<file path="config.mk">
export PLATFORM = ihp-sg13g2
export DESIGN_NAME = uu_wlan_tx_frame_sender
export DESIGN_NICKNAME = d
export VERILOG_FILES = /design/src/rtl/uu_wlan_tx_frame_sender.sv
export SDC_FILE = /design/constraint.sdc
export NUM_CORES = 1
export LEC_CHECK = 0
export ABC_AREA = 1
export ABC_CLOCK_PERIOD_IN_PS = 2000
export BUFFER_PORTS_ARGS = -buffer_cell sg13g2_buf_2
export CORE_MARGIN = 30
export CORE_UTILIZATION = 56
export CTS_CLUSTER_SIZE = 4
export DETAILED_ROUTE_END_ITERATION = 10
export GPL_TIMING_DRIVEN = 0
export HOLD_SLACK_MARGIN = 0.05
export PLACE_DENSITY = 0.82
export SYNTH_ARGS = -nofsm -noshare
export SYNTH_HDL_FRONTEND = slang
export SYNTH_SLANG_ARGS = --single-unit
</file>
<file path="constraint.sdc">
create_clock -name clk -period 2 [get_ports clk]
set_input_delay 0.1 -clock clk [delete_from_list [all_inputs] [get_ports clk]]
set_output_delay 0.1 -clock clk [all_outputs]
set_load 0.05 [all_outputs]
</file>
<file path="src/rtl/uu_wlan_tx_frame_sender.sv">
// LMAC transmit sequencer: emits the TXVECTOR under a txstart request, streams PSDU
// bytes from the packet buffer against per-byte FIFO credits, then closes with txend.
module uu_wlan_tx_frame_sender #(
    parameter int VEC_LEN    = 8,
    parameter int LEN_W      = 12,
    parameter int TMO_CYCLES = 4095
) (
    input  logic             clk,
    input  logic             rst_n,
    input  logic             enable,
    input  logic             tx_go,
    input  logic [LEN_W-1:0] tx_len,
    output logic [3:0]       txvec_idx,
    input  logic [7:0]       txvec_byte,
    output logic             buf_rd_en,
    output logic [LEN_W-1:0] buf_rd_addr,
    input  logic [7:0]       buf_rd_data,
    output logic             mac2fifo_txstart_req,
    output logic             mac2fifo_txend_req,
    output logic [7:0]       mac2fifo_phy_frame,
    output logic             mac2fifo_frame_val,
    input  logic             fifo2mac_txstart_confirm,
    input  logic             fifo2mac_txdata_confirm,
    input  logic             fifo2mac_txend_confirm,
    output logic             tx_busy,
    output logic             tx_done,
    output logic             tx_abort
);

    typedef enum logic [2:0] {
        IDLE, VEC, WAIT_SCFM, DATA, END_REQ, WAIT_ECFM
    } state_t;

    localparam int              TMR_W    = LEN_W + 4;
    localparam logic [TMR_W-1:0] TMO     = TMR_W'(TMO_CYCLES);
    localparam logic [3:0]       VEC_LAST = 4'(VEC_LEN - 1);

    state_t           state_reg;
    logic [LEN_W-1:0] len_reg;
    logic [LEN_W-1:0] issued_reg;
    logic [3:0]       idx_reg;
    logic [TMR_W-1:0] timer_reg;
    logic             scfm_seen_reg;
    logic             present_reg;
    logic             present_last_reg;

    logic run;
    logic start_ok;
    logic timed_out;
    logic in_vec;
    logic in_data_byte;

    assign run          = rst_n & enable;
    assign start_ok     = fifo2mac_txstart_confirm | scfm_seen_reg;
    assign timed_out    = (timer_reg == TMO);
    assign in_vec       = (state_reg == VEC);
    assign in_data_byte = (state_reg == DATA) & present_reg;

    // Reads are issued in the same cycle as the credit so the byte follows one cycle later.
    assign buf_rd_en   = run & (state_reg == DATA) & fifo2mac_txdata_confirm
                         & (issued_reg < len_reg);
    assign buf_rd_addr = issued_reg;

    assign txvec_idx            = in_vec ? idx_reg : 4'd0;
    assign mac2fifo_txstart_req = in_vec & (idx_reg == 4'd0);
    assign mac2fifo_txend_req   = (state_reg == END_REQ);
    assign mac2fifo_frame_val   = in_vec | in_data_byte;
    assign mac2fifo_phy_frame   = in_vec       ? txvec_byte  :
                                  in_data_byte ? buf_rd_data : 8'd0;
    assign tx_busy              = (state_reg != IDLE);

    // End confirm outranks a coincident timeout.
    assign tx_done  = run & (state_reg == WAIT_ECFM) & fifo2mac_txend_confirm;
    assign tx_abort = run & ~tx_done & timed_out &
                      (((state_reg == WAIT_SCFM) & ~start_ok) | (state_reg == WAIT_ECFM));

    always_ff @(posedge clk) begin
        if (!rst_n || !enable) begin
            state_reg        <= IDLE;
            len_reg          <= '0;
            issued_reg       <= '0;
            idx_reg          <= 4'd0;
            timer_reg        <= '0;
            scfm_seen_reg    <= 1'b0;
            present_reg      <= 1'b0;
            present_last_reg <= 1'b0;
        end else begin
            present_reg      <= buf_rd_en;
            present_last_reg <= buf_rd_en & (issued_reg == (len_reg - LEN_W'(1)));
            if (buf_rd_en) begin
                issued_reg <= issued_reg + LEN_W'(1);
            end
            if (timer_reg != '1) begin
                timer_reg <= timer_reg + TMR_W'(1);
            end

            case (state_reg)
                IDLE: begin
                    if (tx_go) begin
                        len_reg       <= tx_len;
                        issued_reg    <= '0;
                        idx_reg       <= 4'd0;
                        timer_reg     <= '0;
                        scfm_seen_reg <= 1'b0;
                        state_reg     <= VEC;
                    end
                end
                VEC: begin
                    // An early start confirm is held until the wait state can consume it.
                    if (fifo2mac_txstart_confirm) begin
                        scfm_seen_reg <= 1'b1;
                    end
                    idx_reg <= idx_reg + 4'd1;
                    if (idx_reg == VEC_LAST) begin
                        timer_reg <= '0;
                        state_reg <= WAIT_SCFM;
                    end
                end
                WAIT_SCFM: begin
                    if (start_ok) begin
                        scfm_seen_reg <= 1'b0;
                        timer_reg     <= '0;
                        state_reg     <= (len_reg != '0) ? DATA : END_REQ;
                    end else if (timed_out) begin
                        state_reg <= IDLE;
                    end
                end
                DATA: begin
                    if (present_last_reg) begin
                        timer_reg <= '0;
                        state_reg <= END_REQ;
                    end
                end
                END_REQ: begin
                    timer_reg <= '0;
                    state_reg <= WAIT_ECFM;
                end
                WAIT_ECFM: begin
                    if (fifo2mac_txend_confirm || timed_out) begin
                        state_reg <= IDLE;
                    end
                end
                default: state_reg <= IDLE;
            endcase
        end
    end

endmodule
</file>
### Yosys cells after proc, flatten, opt, wreduce, memory -nomap -nowiden

Cells that the tools add are included.

| word-level totals | value |
|---|---|
| bits in registers | 50 |
| latch bits | 0 |
| bits in writable memories | 0 |
| bits in read-only memories | 0 |
| bits of input ports | 35 |
| output and inout bits | 31 |
| logic and storage cells | 87 |
| memories | 0 |

| operators by class | value |
|---|---|
| $add $sub $neg | 4 |
| multiply operators | 0 |
| divide/modulo/power cells | 0 |
| order comparisons | 1 |
| equal/unequal tests | 16 |
| shift operators | 0 |
| muxes and demuxes | 26 |
| bitwise operators | 18 |
| reduce and logical (&&, ||, !) cells | 14 |

Operator list:

| cell | number |
|---|---|
| 16-bit two-way mux | 5 |
| 16-bit one-hot mux with 5 select lines | 1 |
| 12-bit two-way mux | 3 |
| 3-bit two-way mux | 7 |
| 3-bit one-hot mux with 6 select lines | 1 |
| 16-bit by 1-bit adder with 16-bit output (second input constant) | 1 |
| 16-bit by 12-bit == test with 1-bit output (second input constant) | 1 |
| 8-bit two-way mux | 2 |
| 16-bit != test (second input constant) | 1 |
| 1-bit bitwise AND | 13 |
| 12-bit by 1-bit adder with 12-bit output (second input constant) | 1 |
| 12-bit == test | 1 |
| 12-bit less-than comparator | 1 |
| 12-bit nonzero test | 1 |
| 12-bit by 1-bit subtractor with 12-bit output (second input constant) | 1 |
| 4-bit two-way mux | 2 |
| 2-bit != test (second input constant) | 4 |
| 4-bit one-hot mux with 2 select lines | 1 |
| 3-bit by 2-bit == test with 1-bit output (second input constant) | 2 |
| 3-bit == test (second input constant) | 2 |
| 3-bit nonzero test | 2 |
| 5-bit AND reduction | 1 |
| 4-bit by 1-bit adder with 4-bit output (second input constant) | 1 |
| 4-bit by 3-bit == test with 1-bit output (second input constant) | 1 |
| 14 further kinds | 23 |

### Longest topological paths before layout

Gate-level depths: netlist (run 1).

| depth | value |
|---|---|
| word-level depth | 7 |
| depth in mapped cells | 29 |
| gate-level depth less buffers | 28 |

### Least setup slack after synthesis (run 1)

Ideal clock, no wire load.

| timing | value |
|---|---|
| path type | register -> output |
| from | register timer_reg[0] |
| to | output port tx_abort |
| arrival | 1806 ps |
| data required time | 1900 ps |
| path slack | 94 ps |
| stages on the path, launching flop included | 23 |
| path buffers | 0 |
| path through | dfrbpq_1 -> nand2_2 -> nor2_2 -> inv_2 -> nor2_2 -> inv_2 -> nor2_2 -> inv_2 -> nor2_2 -> inv_2 -> nor2_2 -> inv_2 -> nor2_2 -> inv_2 -> nor2_2 -> inv_2 -> nor2_2 -> inv_2 -> nor2_2 -> inv_2 -> nor2_2 -> nand3_1 -> nor3_1 |

| on the way | value |
|---|---|
| cells in the longest elaborated chain, start to end | 3 |

Ends and longest elaborated chain:

| element | RTL line | source |
|---|---|---|
| start, declared | 42 | `logic [TMR_W-1:0] timer_reg;` |
| start signal, assigned | 94 | `timer_reg <= timer_reg + TMR_W'(1);` |
| 16-bit by 12-bit == test with 1-bit output | 55 | `assign timed_out = (timer_reg == TMO);` |
| 1-bit bitwise AND (2 in a row) | 74 | `assign tx_abort = run & ~tx_done & timed_out &` |
| end, declared | 27 | `output logic tx_abort` |

Every way passes these cells.

### Worst setup path in the final report (run 1)

Ends and elaborated chain as after synthesis.

==> flow_metrics.tcl, run 1 <==
set metrics [dict create \
    status "finished, violations left" \
    violations "negative setup slack" \
    cts_tree "done" \
    end_kind "output pin" \
    rrSetupSlack_ns -0.12 \
    first_pass_iters 4 \
    required_ns 1.90 \
    htreeDepth 3 \
    nNetsFinal 653 \
    taps 0 \
    drive_above_1_share_pct 23.0 \
    worst-setup-path-type "register to output pin" \
    netlist_instances 393 \
    antenna_cells 0 \
    post-route-min-period_ns 2.13 \
    grt_overflow_total 0 \
    via_per_inst 5.53 \
    drt_wl_total_um 14300 \
    synth.avg_cell_area_um2 13.9 \
    die_y_um 159 \
    track_usage_pct 7.71 \
    cp_max_fo 3 \
    finalCritPeriodShare_pct 107 \
    io_buffers 65 \
    clock_latency_ns 0.25 \
    path_clk_slew_ns 0.05 \
    cts_root_buf "buf_4" \
    syn_to_final_growth_pct 36.9 \
    cts.sinks 50 \
    drv_fanout 0 \
    dieWidth_um 159 \
    ys_seq_area_share_pct 44.9 \
    ctsLongestPathBuffers 2 \
    skew_ns 0.0125 \
    hp-class "input port to register" \
    utilization_pct 77.2 \
    core_area_um2 9670 \
    path_cells "nand2_2, nor2_2, inv_2, nor2_2, buf_1, inv_2, nor2_2, inv_2, nor2_2, inv_2, nor2_2, inv_2, nor2_2, inv_2, nor2_2, inv_2, nor2_2, inv_2, nor2_2, inv_2, nor2_2, nand3_1, nor3_2, buf_8" \
    final-setup-viol-count 18 \
    dieArea_um2 25200 \
    ys_seq_elements 50 \
    rsz0062_at_grt "yes" \
    num_vias 3440 \
    fin_ws_ns -0.135 \
    netlist_area_um2 5450 \
    cpMostUsedCell "nor2_2" \
    synthTopCellsByArea "dfrbpq_1, inv_1, a21oi_1, o21ai_1, nand2_1" \
    ir_worst_vdd_mv 3.70 \
    dp_hpwl_um 9460 \
    drc 0 \
    metal2_length_um 7310 \
    cp_slowest_cell "dfrbpq_2" \
    antenna_found_initial 0 \
    max_cap_viol_count 0 \
    p_total_mw 2.13 \
    drv_slew 0 \
    fmax_mhz 468 \
    largest_reg_flops 16 \
    drtIter0Drc 272 \
    row_count 26 \
    grt_start_max_net_pins 9 \
    route.metal3.wl_um 5890 \
    post-place-ws_ns -0.308 \
    drtAntennaViolNets 0 \
    fin_setup_tns_ns -1.59 \
    crit_family "simple AND/OR/NAND/NOR gates" \
    yosysWarnings 1 \
    synth_cell_types 31 \
    grt_pass1_vias 3359 \
    critPathBufInv 11 \
    cts-buffers-inserted 9 \
    start_util_pct 56.4 \
    arrival_ns 2.03 \
    synth_top_cell_by_area "dfrbpq_1" \
    critPathLaunchType "register" \
    cpPeakStageDelay_ns 0.20 \
    place.gp.congestion 0.602 \
    grt_first_pass_wirelength_um 22200 \
    relSlewSlack_pct 87.2 \
    synth_top_area_share_pct 44.9 \
    power_density_nw_per_um2 285 \
    power_leakage_nw 185 \
    routedWlPerCell_um 23.0 \
    wl_metal4_um 1110 \
    worst_pin_slew_ns 0.320 \
    final-hold-violation-count 0 \
    ios 66 \
]
[power breakdown]
| group | total (mW) | internal (mW) | switching [mW] |
|---|---|---|---|
| combinational | 0.317 | 0.101 | 0.216 |
| clock | 0.415 | 0.175 | 0.240 |
| sequential | 1.39 | 1.38 | 0.0137 |
| total | 2.13 | 1.66 | 0.470 |
[area by class of cell]
cell class | count | area [um2]
Fill cell | 411 | 2200
Timing Repair Buffer | 165 | 1420
Clock inverter | 6 | 32.7
Tie cell | 50 | 363
Multi-Input combinational cell | 257 | 2510
Sequential cell | 50 | 2460
Buffer | 8 | 98.0
Clock buffer | 9 | 131
Inverter | 77 | 457
[stage by stage]
step	hold WS (ns)	cells	cell area [um2]
3_5_place_dp	0.298	516	6460
2_1_floorplan	0.241	442	5810
3_3_place_gp	0.291	507	6400
6_report	0.0672	622	7470
5_1_grt	0.0506	622	7470
4_1_cts	0.0528	619	7350
[final timing paths]
kind | startpoint | endpoint | cells after the start
max reg2reg | timer_reg[0] | timer_reg[5] | 31
min | tx_len[6] | len_reg[6] | 3
min reg2reg | len_reg[2] | len_reg[2] | 2
max | timer_reg[0] | tx_abort | 24
[cell families after synthesis]
family                    share of synthesized area, %
AOI/OAI and AO/OA                                 17.4
xor gates and xnor gates                          5.06
buffers and inverters                             9.95
DFF                                               44.9
other                                            0.133
and+or+nand+nor                                   22.6
[worst register-to-register path, delay by kind of cell, from the launching register on]
kind	cells	stage delay, ns
buffers and inverters	15	0.71
flip-flops	1	0.20
AND/OR/NAND/NOR	15	1.04
AO/OA/AOI/OAI	1	0.07
[per-layer routing]
metal | vias up | part of all wire, % | track usage [%]
Metal1 | 1708 | - | -
Metal2 | 1570 | 51 | 19.8
Metal3 | 160 | 41 | 11.1
Metal4 | 2 | 7.7 | 1.04
Metal5 | - | 0.14 | 0
[cells in the final DEF, fill, tap and decap left out, types with 2 or more instances in the layout]
cell	count
nand4_1	3
inv_2	15
nand3_1	11
nor3_1	13
dfrbpq_2	4
xnor2_1	18
buf_2	69
dfrbpq_1	46
nor2_2	16
tiehi	50
and2_1	4
dlygate4sd3_1	3
inv_1	66
nor2b_1	5
nand2_2	6
nand2b_1	5
buf_16	2
inv_4	2
a21oi_1	34
nor2_1	35
a21o_1	3
a22oi_1	5
buf_1	96
nand2_1	34
nor4_1	4
a221oi_1	4
nor3_2	5
buf_4	11
a21oi_2	12
o21ai_1	36
[synth_stat cells, drive strengths merged]
cell type	n
inv	77
nor2	51
dfrbpq	50
a21oi	46
nand2	40
o21ai	36
nor3	18
xnor2	18
nand3	11
buf	8
a22oi	5
nand2b	5
nor2b	5
a221oi	4
and2	4
nor4	4
a21o	3
nand4	3
and3	1
nand3b	1
or2	1
tiehi	1
xor2	1
[repair_timing]
item,4_1_cts,5_1_grt
hold buffers,0,3
pin swaps,12,13
setup buffers,93,14
setup endpoints to repair,21,25
resized for setup,11,23
gates cloned,0,0
hold endpoints to repair,0,3
No activity file was read; power rests on OpenSTA's default activity.
==> run 2, diff against run 1 <==
- CAP_MARGIN: unset -> 5
- PLACE_DENSITY: 0.82 -> 0.83
==> run 2 against run 1 <==
Effect of this change:
- the run still ends with negative setup slack unresolved
- maximum frequency down 4.2%
- sequential share of layout area down 0.17 points
- critical path depth up 3
- critical path type is now register to register
- largest cell class unchanged
==> flow_metrics.tcl, run 2 (synthesis gave the netlist of run 1 again) <==
set metrics [dict create \
    status "finished, violations left" \
    violations "negative setup slack" \
    critPathBufInv 20 \
    rr_worst_depth 27 \
    required_ns 2.11 \
    largest_reg_flops 16 \
    track_usage_pct 7.13 \
    worst_pin_slew_ns 0.340 \
    drt_wl_total_um 14600 \
    comb_power_share_pct 14.6 \
    antenna_found_initial 0 \
    drv_slew 0 \
    hp-class "input port to register" \
    dp_hpwl_um 9340 \
    grt_overflow_total 0 \
    cpMostUsedCell "buf_1" \
    hold_depth 3 \
    grt_start_max_net_pins 9 \
    path_clk_slew_ns 0.06 \
    power_leakage_nw 184 \
    start_util_pct 56.4 \
    grt_pass1_vias 3120 \
    cp_max_fo 2 \
    first_pass_iters 4 \
    cts.sinks 50 \
    arrival_ns 2.33 \
    syn_to_final_growth_pct 37.9 \
    skew_ns 0.00919 \
    dieWidth_um 159 \
    htreeDepth 3 \
    ir_worst_vdd_mv 4.64 \
    p_int_mw 1.65 \
    nNetsFinal 663 \
    p_sw_share_pct 22.0 \
    die_y_um 159 \
    final-setup-viol-count 15 \
    final_common_cell "buf_1" \
    rsz0062_at_grt "yes" \
    cts_tree "done" \
    clock_latency_ns 0.24 \
    drc 0 \
    final_cell_mix "buf_1, buf_2, inv_1" \
    routedWlPerCell_um 23.1 \
    fmax_mhz 449 \
    via_per_inst 5.50 \
    row_count 26 \
    core_area_um2 9670 \
    grt_first_pass_wirelength_um 20700 \
    cp.depth 27 \
    drv_fanout 0 \
    finalCritPeriodShare_pct 111 \
    cp_slowest_cell "dfrbpq_2" \
    num_vias 3473 \
    power_density_nw_per_um2 282 \
    place.gp.congestion 0.593 \
    worst-setup-path-type "register to register" \
    ios 66 \
    post-route-min-period_ns 2.23 \
    cts-buffers-inserted 9 \
    crit_family "buffers and inverters" \
    critPathLaunchType "register" \
    relSlewSlack_pct 86.4 \
    dieArea_um2 25200 \
    drive_above_1_share_pct 22.3 \
    drtIter0Drc 382 \
    io_buffers 65 \
    final-hold-violation-count 0 \
    taps 0 \
    antenna_cells 0 \
    utilization_pct 77.7 \
    cpPeakStageDelay_ns 0.21 \
    fin_setup_tns_ns -1.41 \
    max_cap_viol_count 0 \
    p_switching_mw 0.467 \
    cts_root_buf "buf_4" \
    fin_ws_ns -0.227 \
    sequentialPowerShare_pct 65.8 \
    drtAntennaViolNets 0 \
    rrSetupSlack_ns -0.23 \
    end_kind "register" \
    ctsLongestPathBuffers 2 \
    clockPowerShare_pct 19.6 \
]
==> run 2: changes by cell type in the layout (fill, tap and decap cells not counted), moves of 2 or more <==
cell / before / now
dlygate4sd3_1: 3 / 1
buf_1: 96 / 111
dfrbpq_1: 46 / 44
dfrbpq_2: 4 / 6
buf_2: 69 / 67
==> run 2: routing by layer <==
layer	track usage, %	routed length, um	up-vias
Metal5	0	0	-
Metal4	0.140	1010	0
Metal3	10.6	6010	187
Metal2	18.7	7550	1556
Metal1	-	-	1730
==> run 2: area by class of cell <==
class,instances,area (um2)
Timing Repair Buffer,175,1460
Clock inverter,6,32.7
Clock buffer,9,131
Tie cell,50,363
Fill cell,398,2150
Sequential cell,50,2460
Multi-Input combinational cell,257,2520
Buffer,8,98.0
Inverter,77,455
==> run 2: power by group through the flow <==
stage	combinational [mW]	sequential [mW]	clock (mW)
global route	0.340	1.39	0.453
global placement	0.266	1.41	0
detailed placement	0.283	1.41	0
CTS	0.286	1.39	0.411
finish	0.310	1.39	0.415
floorplan	0.193	1.41	0
==> run 2: through the flow <==
stage / instances / setup WS [ns] / hold WS (ns) / total power, mW / instance area [um2]
final: 632 / -0.227 / 0.0753 / 2.12 / 7520
after global routing: 632 / -0.342 / 0.0602 / 2.19 / 7520
after CTS: 596 / -0.0531 / 0.0588 / 2.09 / 7170
after detailed placement: 516 / -0.275 / 0.298 / 1.70 / 6460
after global placement: 507 / 0.0355 / 0.290 / 1.68 / 6400
after floorplan: 442 / 0.0943 / 0.241 / 1.60 / 5810
==> run 2: timing repair <==
action / CTS / global route
setup buffers: 67 / 50
gates resized for setup: 10 / 21
endpoints found under the setup margin: 16 / 25
endpoints found under the hold margin: 0 / 1
hold buffers: 0 / 1
pin swaps: 17 / 25
==> run 2: worst reg2reg max path, stage delays in order (launching register included) <==
cell,delay (ns)
dfrbpq_2,0.21
nand2_2,0.06
nor2_2,0.08
inv_2,0.04
nor2_2,0.06
inv_2,0.04
nor2_2,0.07
inv_2,0.04
nor2_2,0.07
buf_1,0.08
buf_1,0.07
buf_1,0.08
buf_1,0.09
buf_1,0.10
buf_1,0.07
buf_1,0.06
buf_1,0.07
buf_1,0.07
buf_1,0.07
buf_1,0.07
buf_1,0.08
buf_1,0.07
buf_1,0.06
buf_1,0.07
buf_1,0.06
buf_1,0.08
xnor2_1,0.11
a21oi_2,0.07
==> run 2: path summary, 6_finish.rpt <==
check                     from            to
setup / recovery  timer_reg[0]  timer_reg[6]
hold / removal       tx_len[7]    len_reg[7]
setup reg to reg  timer_reg[0]  timer_reg[6]
hold reg to reg     idx_reg[0]    idx_reg[0]
==> run 3, diff against run 2 <==
- PLACE_DENSITY: 0.83 -> unset
- PLACE_DENSITY_LB_ADDON: unset -> 0.25
==> run 3 against run 2 <==
Effect of this change:
- the run still ends with negative setup slack unresolved
- critical endpoint is now timer_reg[5]
- maximum frequency shrank 3.8%
- clock skew grew 0.0068 ns
- global-route usage grew 2.5 points
- largest cell class unchanged
- register-to-register slack lost 0.09 ns
- cell count grew 8.2%
- count of clock-buffer cells in the layout is the same
- critical path type unchanged
- non-clock buffer count grew 52
==> flow_metrics.tcl, run 3 (synthesis gave the netlist of run 1 again) <==
set metrics [dict create \
    drc 0 \
    multiInputGateArea_um2 2540 \
    drv_fanout 0 \
    skew_ns 0.0159 \
    violations "negative setup slack" \
    ctsLongestPathBuffers 2 \
    largest_reg_flops 16 \
    htreeDepth 3 \
    end_kind "register" \
    drv_slew 0 \
    fmax_mhz 432 \
    final-hold-violation-count 0 \
    hold_depth 3 \
    nFillCells 336 \
    final-setup-viol-count 20 \
    path_clk_slew_ns 0.07 \
    cts_tree "done" \
    rsz0062_at_grt "yes" \
    finalCritPeriodShare_pct 116 \
    routedWlPerCell_um 27.2 \
    dp_cells 516 \
    hp-class "input port to register" \
    final_common_cell "buf_1" \
    worst_pin_slew_ns 0.352 \
    track_usage_pct 9.61 \
    dieArea_um2 25200 \
    io_buffers 65 \
    final_cell_mix "buf_1, buf_2, inv_1" \
    p_total_mw 2.19 \
    syn_to_final_growth_pct 45.9 \
    drtIter0Drc 484 \
    start_util_pct 56.4 \
    post-route-min-period_ns 2.31 \
    grt_start_max_net_pins 9 \
    core_area_um2 9670 \
    clock_latency_ns 0.25 \
    place.gp.congestion 0.617 \
    cts.sinks 50 \
    die_y_um 159 \
    cts_root_buf "buf_4" \
    antenna_cells 0 \
    cts-buffers-inserted 9 \
    grt_pass1_vias 3902 \
    power_density_nw_per_um2 276 \
    relSlewSlack_pct 86.0 \
    max_cap_viol_count 0 \
    via_per_inst 5.89 \
    rr_worst_depth 26 \
    ios 66 \
    antenna_found_initial 0 \
    grt_first_pass_wirelength_um 27000 \
    grt_overflow_total 0 \
    cp_max_fo 2 \
    power_leakage_nw 168 \
    fin_ws_ns -0.314 \
    fin_cells 684 \
    critPathLaunchType "register" \
    nNetsFinal 715 \
    status "finished, violations left" \
    num_vias 4026 \
    dieWidth_um 159 \
    first_pass_iters 5 \
    drt_wl_total_um 18600 \
    dp_hpwl_um 9310 \
    required_ns 2.12 \
    drtAntennaViolNets 0 \
    row_count 26 \
    worst-setup-path-type "register to register" \
    arrival_ns 2.43 \
    drive_above_1_share_pct 23.2 \
    taps 0 \
    regArea_um2 2460 \
    ir_worst_vdd_mv 3.34 \
]
==> run 3: timing repair <==
item | CTS | global route
setup endpoints to repair | 22 | 27
resized for setup | 11 | 38
setup buffers | 161 | 25
hold buffers | 0 | 1
endpoints found under the hold margin | 0 | 1
pin swaps | 16 | 37
==> run 3: final timing paths <==
check               start  slack (ns)      endpoint
max          timer_reg[1]       -0.31  timer_reg[5]
min             tx_len[9]        0.07    len_reg[9]
max reg2reg  timer_reg[1]       -0.31  timer_reg[5]
min reg2reg    len_reg[2]        0.32    len_reg[2]
==> run 3: final cells by class <==
class,instances,area share [%]
timing repair buffer,227,23.5
buffer,8,1.23
clock buffer,9,1.64
sequential,50,31.0
tie,50,4.56
multi-input combinational,257,32.0
inverter,77,5.79
clock inverter,6,0.410
==> run 3: layer usage <==
metal	GRT usage, %	wire length, um	up-vias
Metal1	-	-	1832
Metal2	24.0	8360	1818
Metal3	12.4	6780	365
Metal4	3.79	3440	11
Metal5	0	58	-
==> run 3: where the power goes <==
group          switching, mW  internal (mW)
logic                  0.241          0.110
registers             0.0163           1.38
clock network          0.271          0.176
total                  0.528           1.67
==> run 3: stage by stage <==
| step | worst slack [ns] | utilization, % | setup TNS, ns | hold slack, ns | instance area (um2) |
|---|---|---|---|---|---|
| 5_1_grt | -0.462 | 82.3 | -7.65 | 0.0578 | 7960 |
| 3_5_place_dp | -0.297 | 66.8 | -2.65 | 0.301 | 6460 |
| 6_report | -0.314 | 82.3 | -4.74 | 0.0703 | 7960 |
| 4_1_cts | -0.0876 | 81.5 | -1.11 | 0.0519 | 7880 |
| 2_1_floorplan | 0.0943 | - | 0 | 0.241 | 5810 |
| 3_3_place_gp | 0.0209 | 66.2 | 0 | 0.289 | 6400 |
==> run 3: worst max-delay path, stage by stage, from the launching register on <==
cell	delay, ns
dfrbpq_2	0.22
nand2_2	0.07
nor2_2	0.07
inv_2	0.04
nor2_2	0.07
inv_2	0.04
nor2_2	0.07
buf_1	0.09
buf_1	0.08
buf_1	0.08
buf_1	0.09
buf_1	0.07
buf_1	0.08
buf_1	0.09
buf_1	0.08
buf_1	0.08
buf_1	0.08
buf_1	0.07
buf_1	0.06
buf_1	0.08
buf_1	0.08
buf_1	0.07
buf_1	0.07
buf_1	0.07
buf_1	0.08
xnor2_1	0.14
a21oi_2	0.08
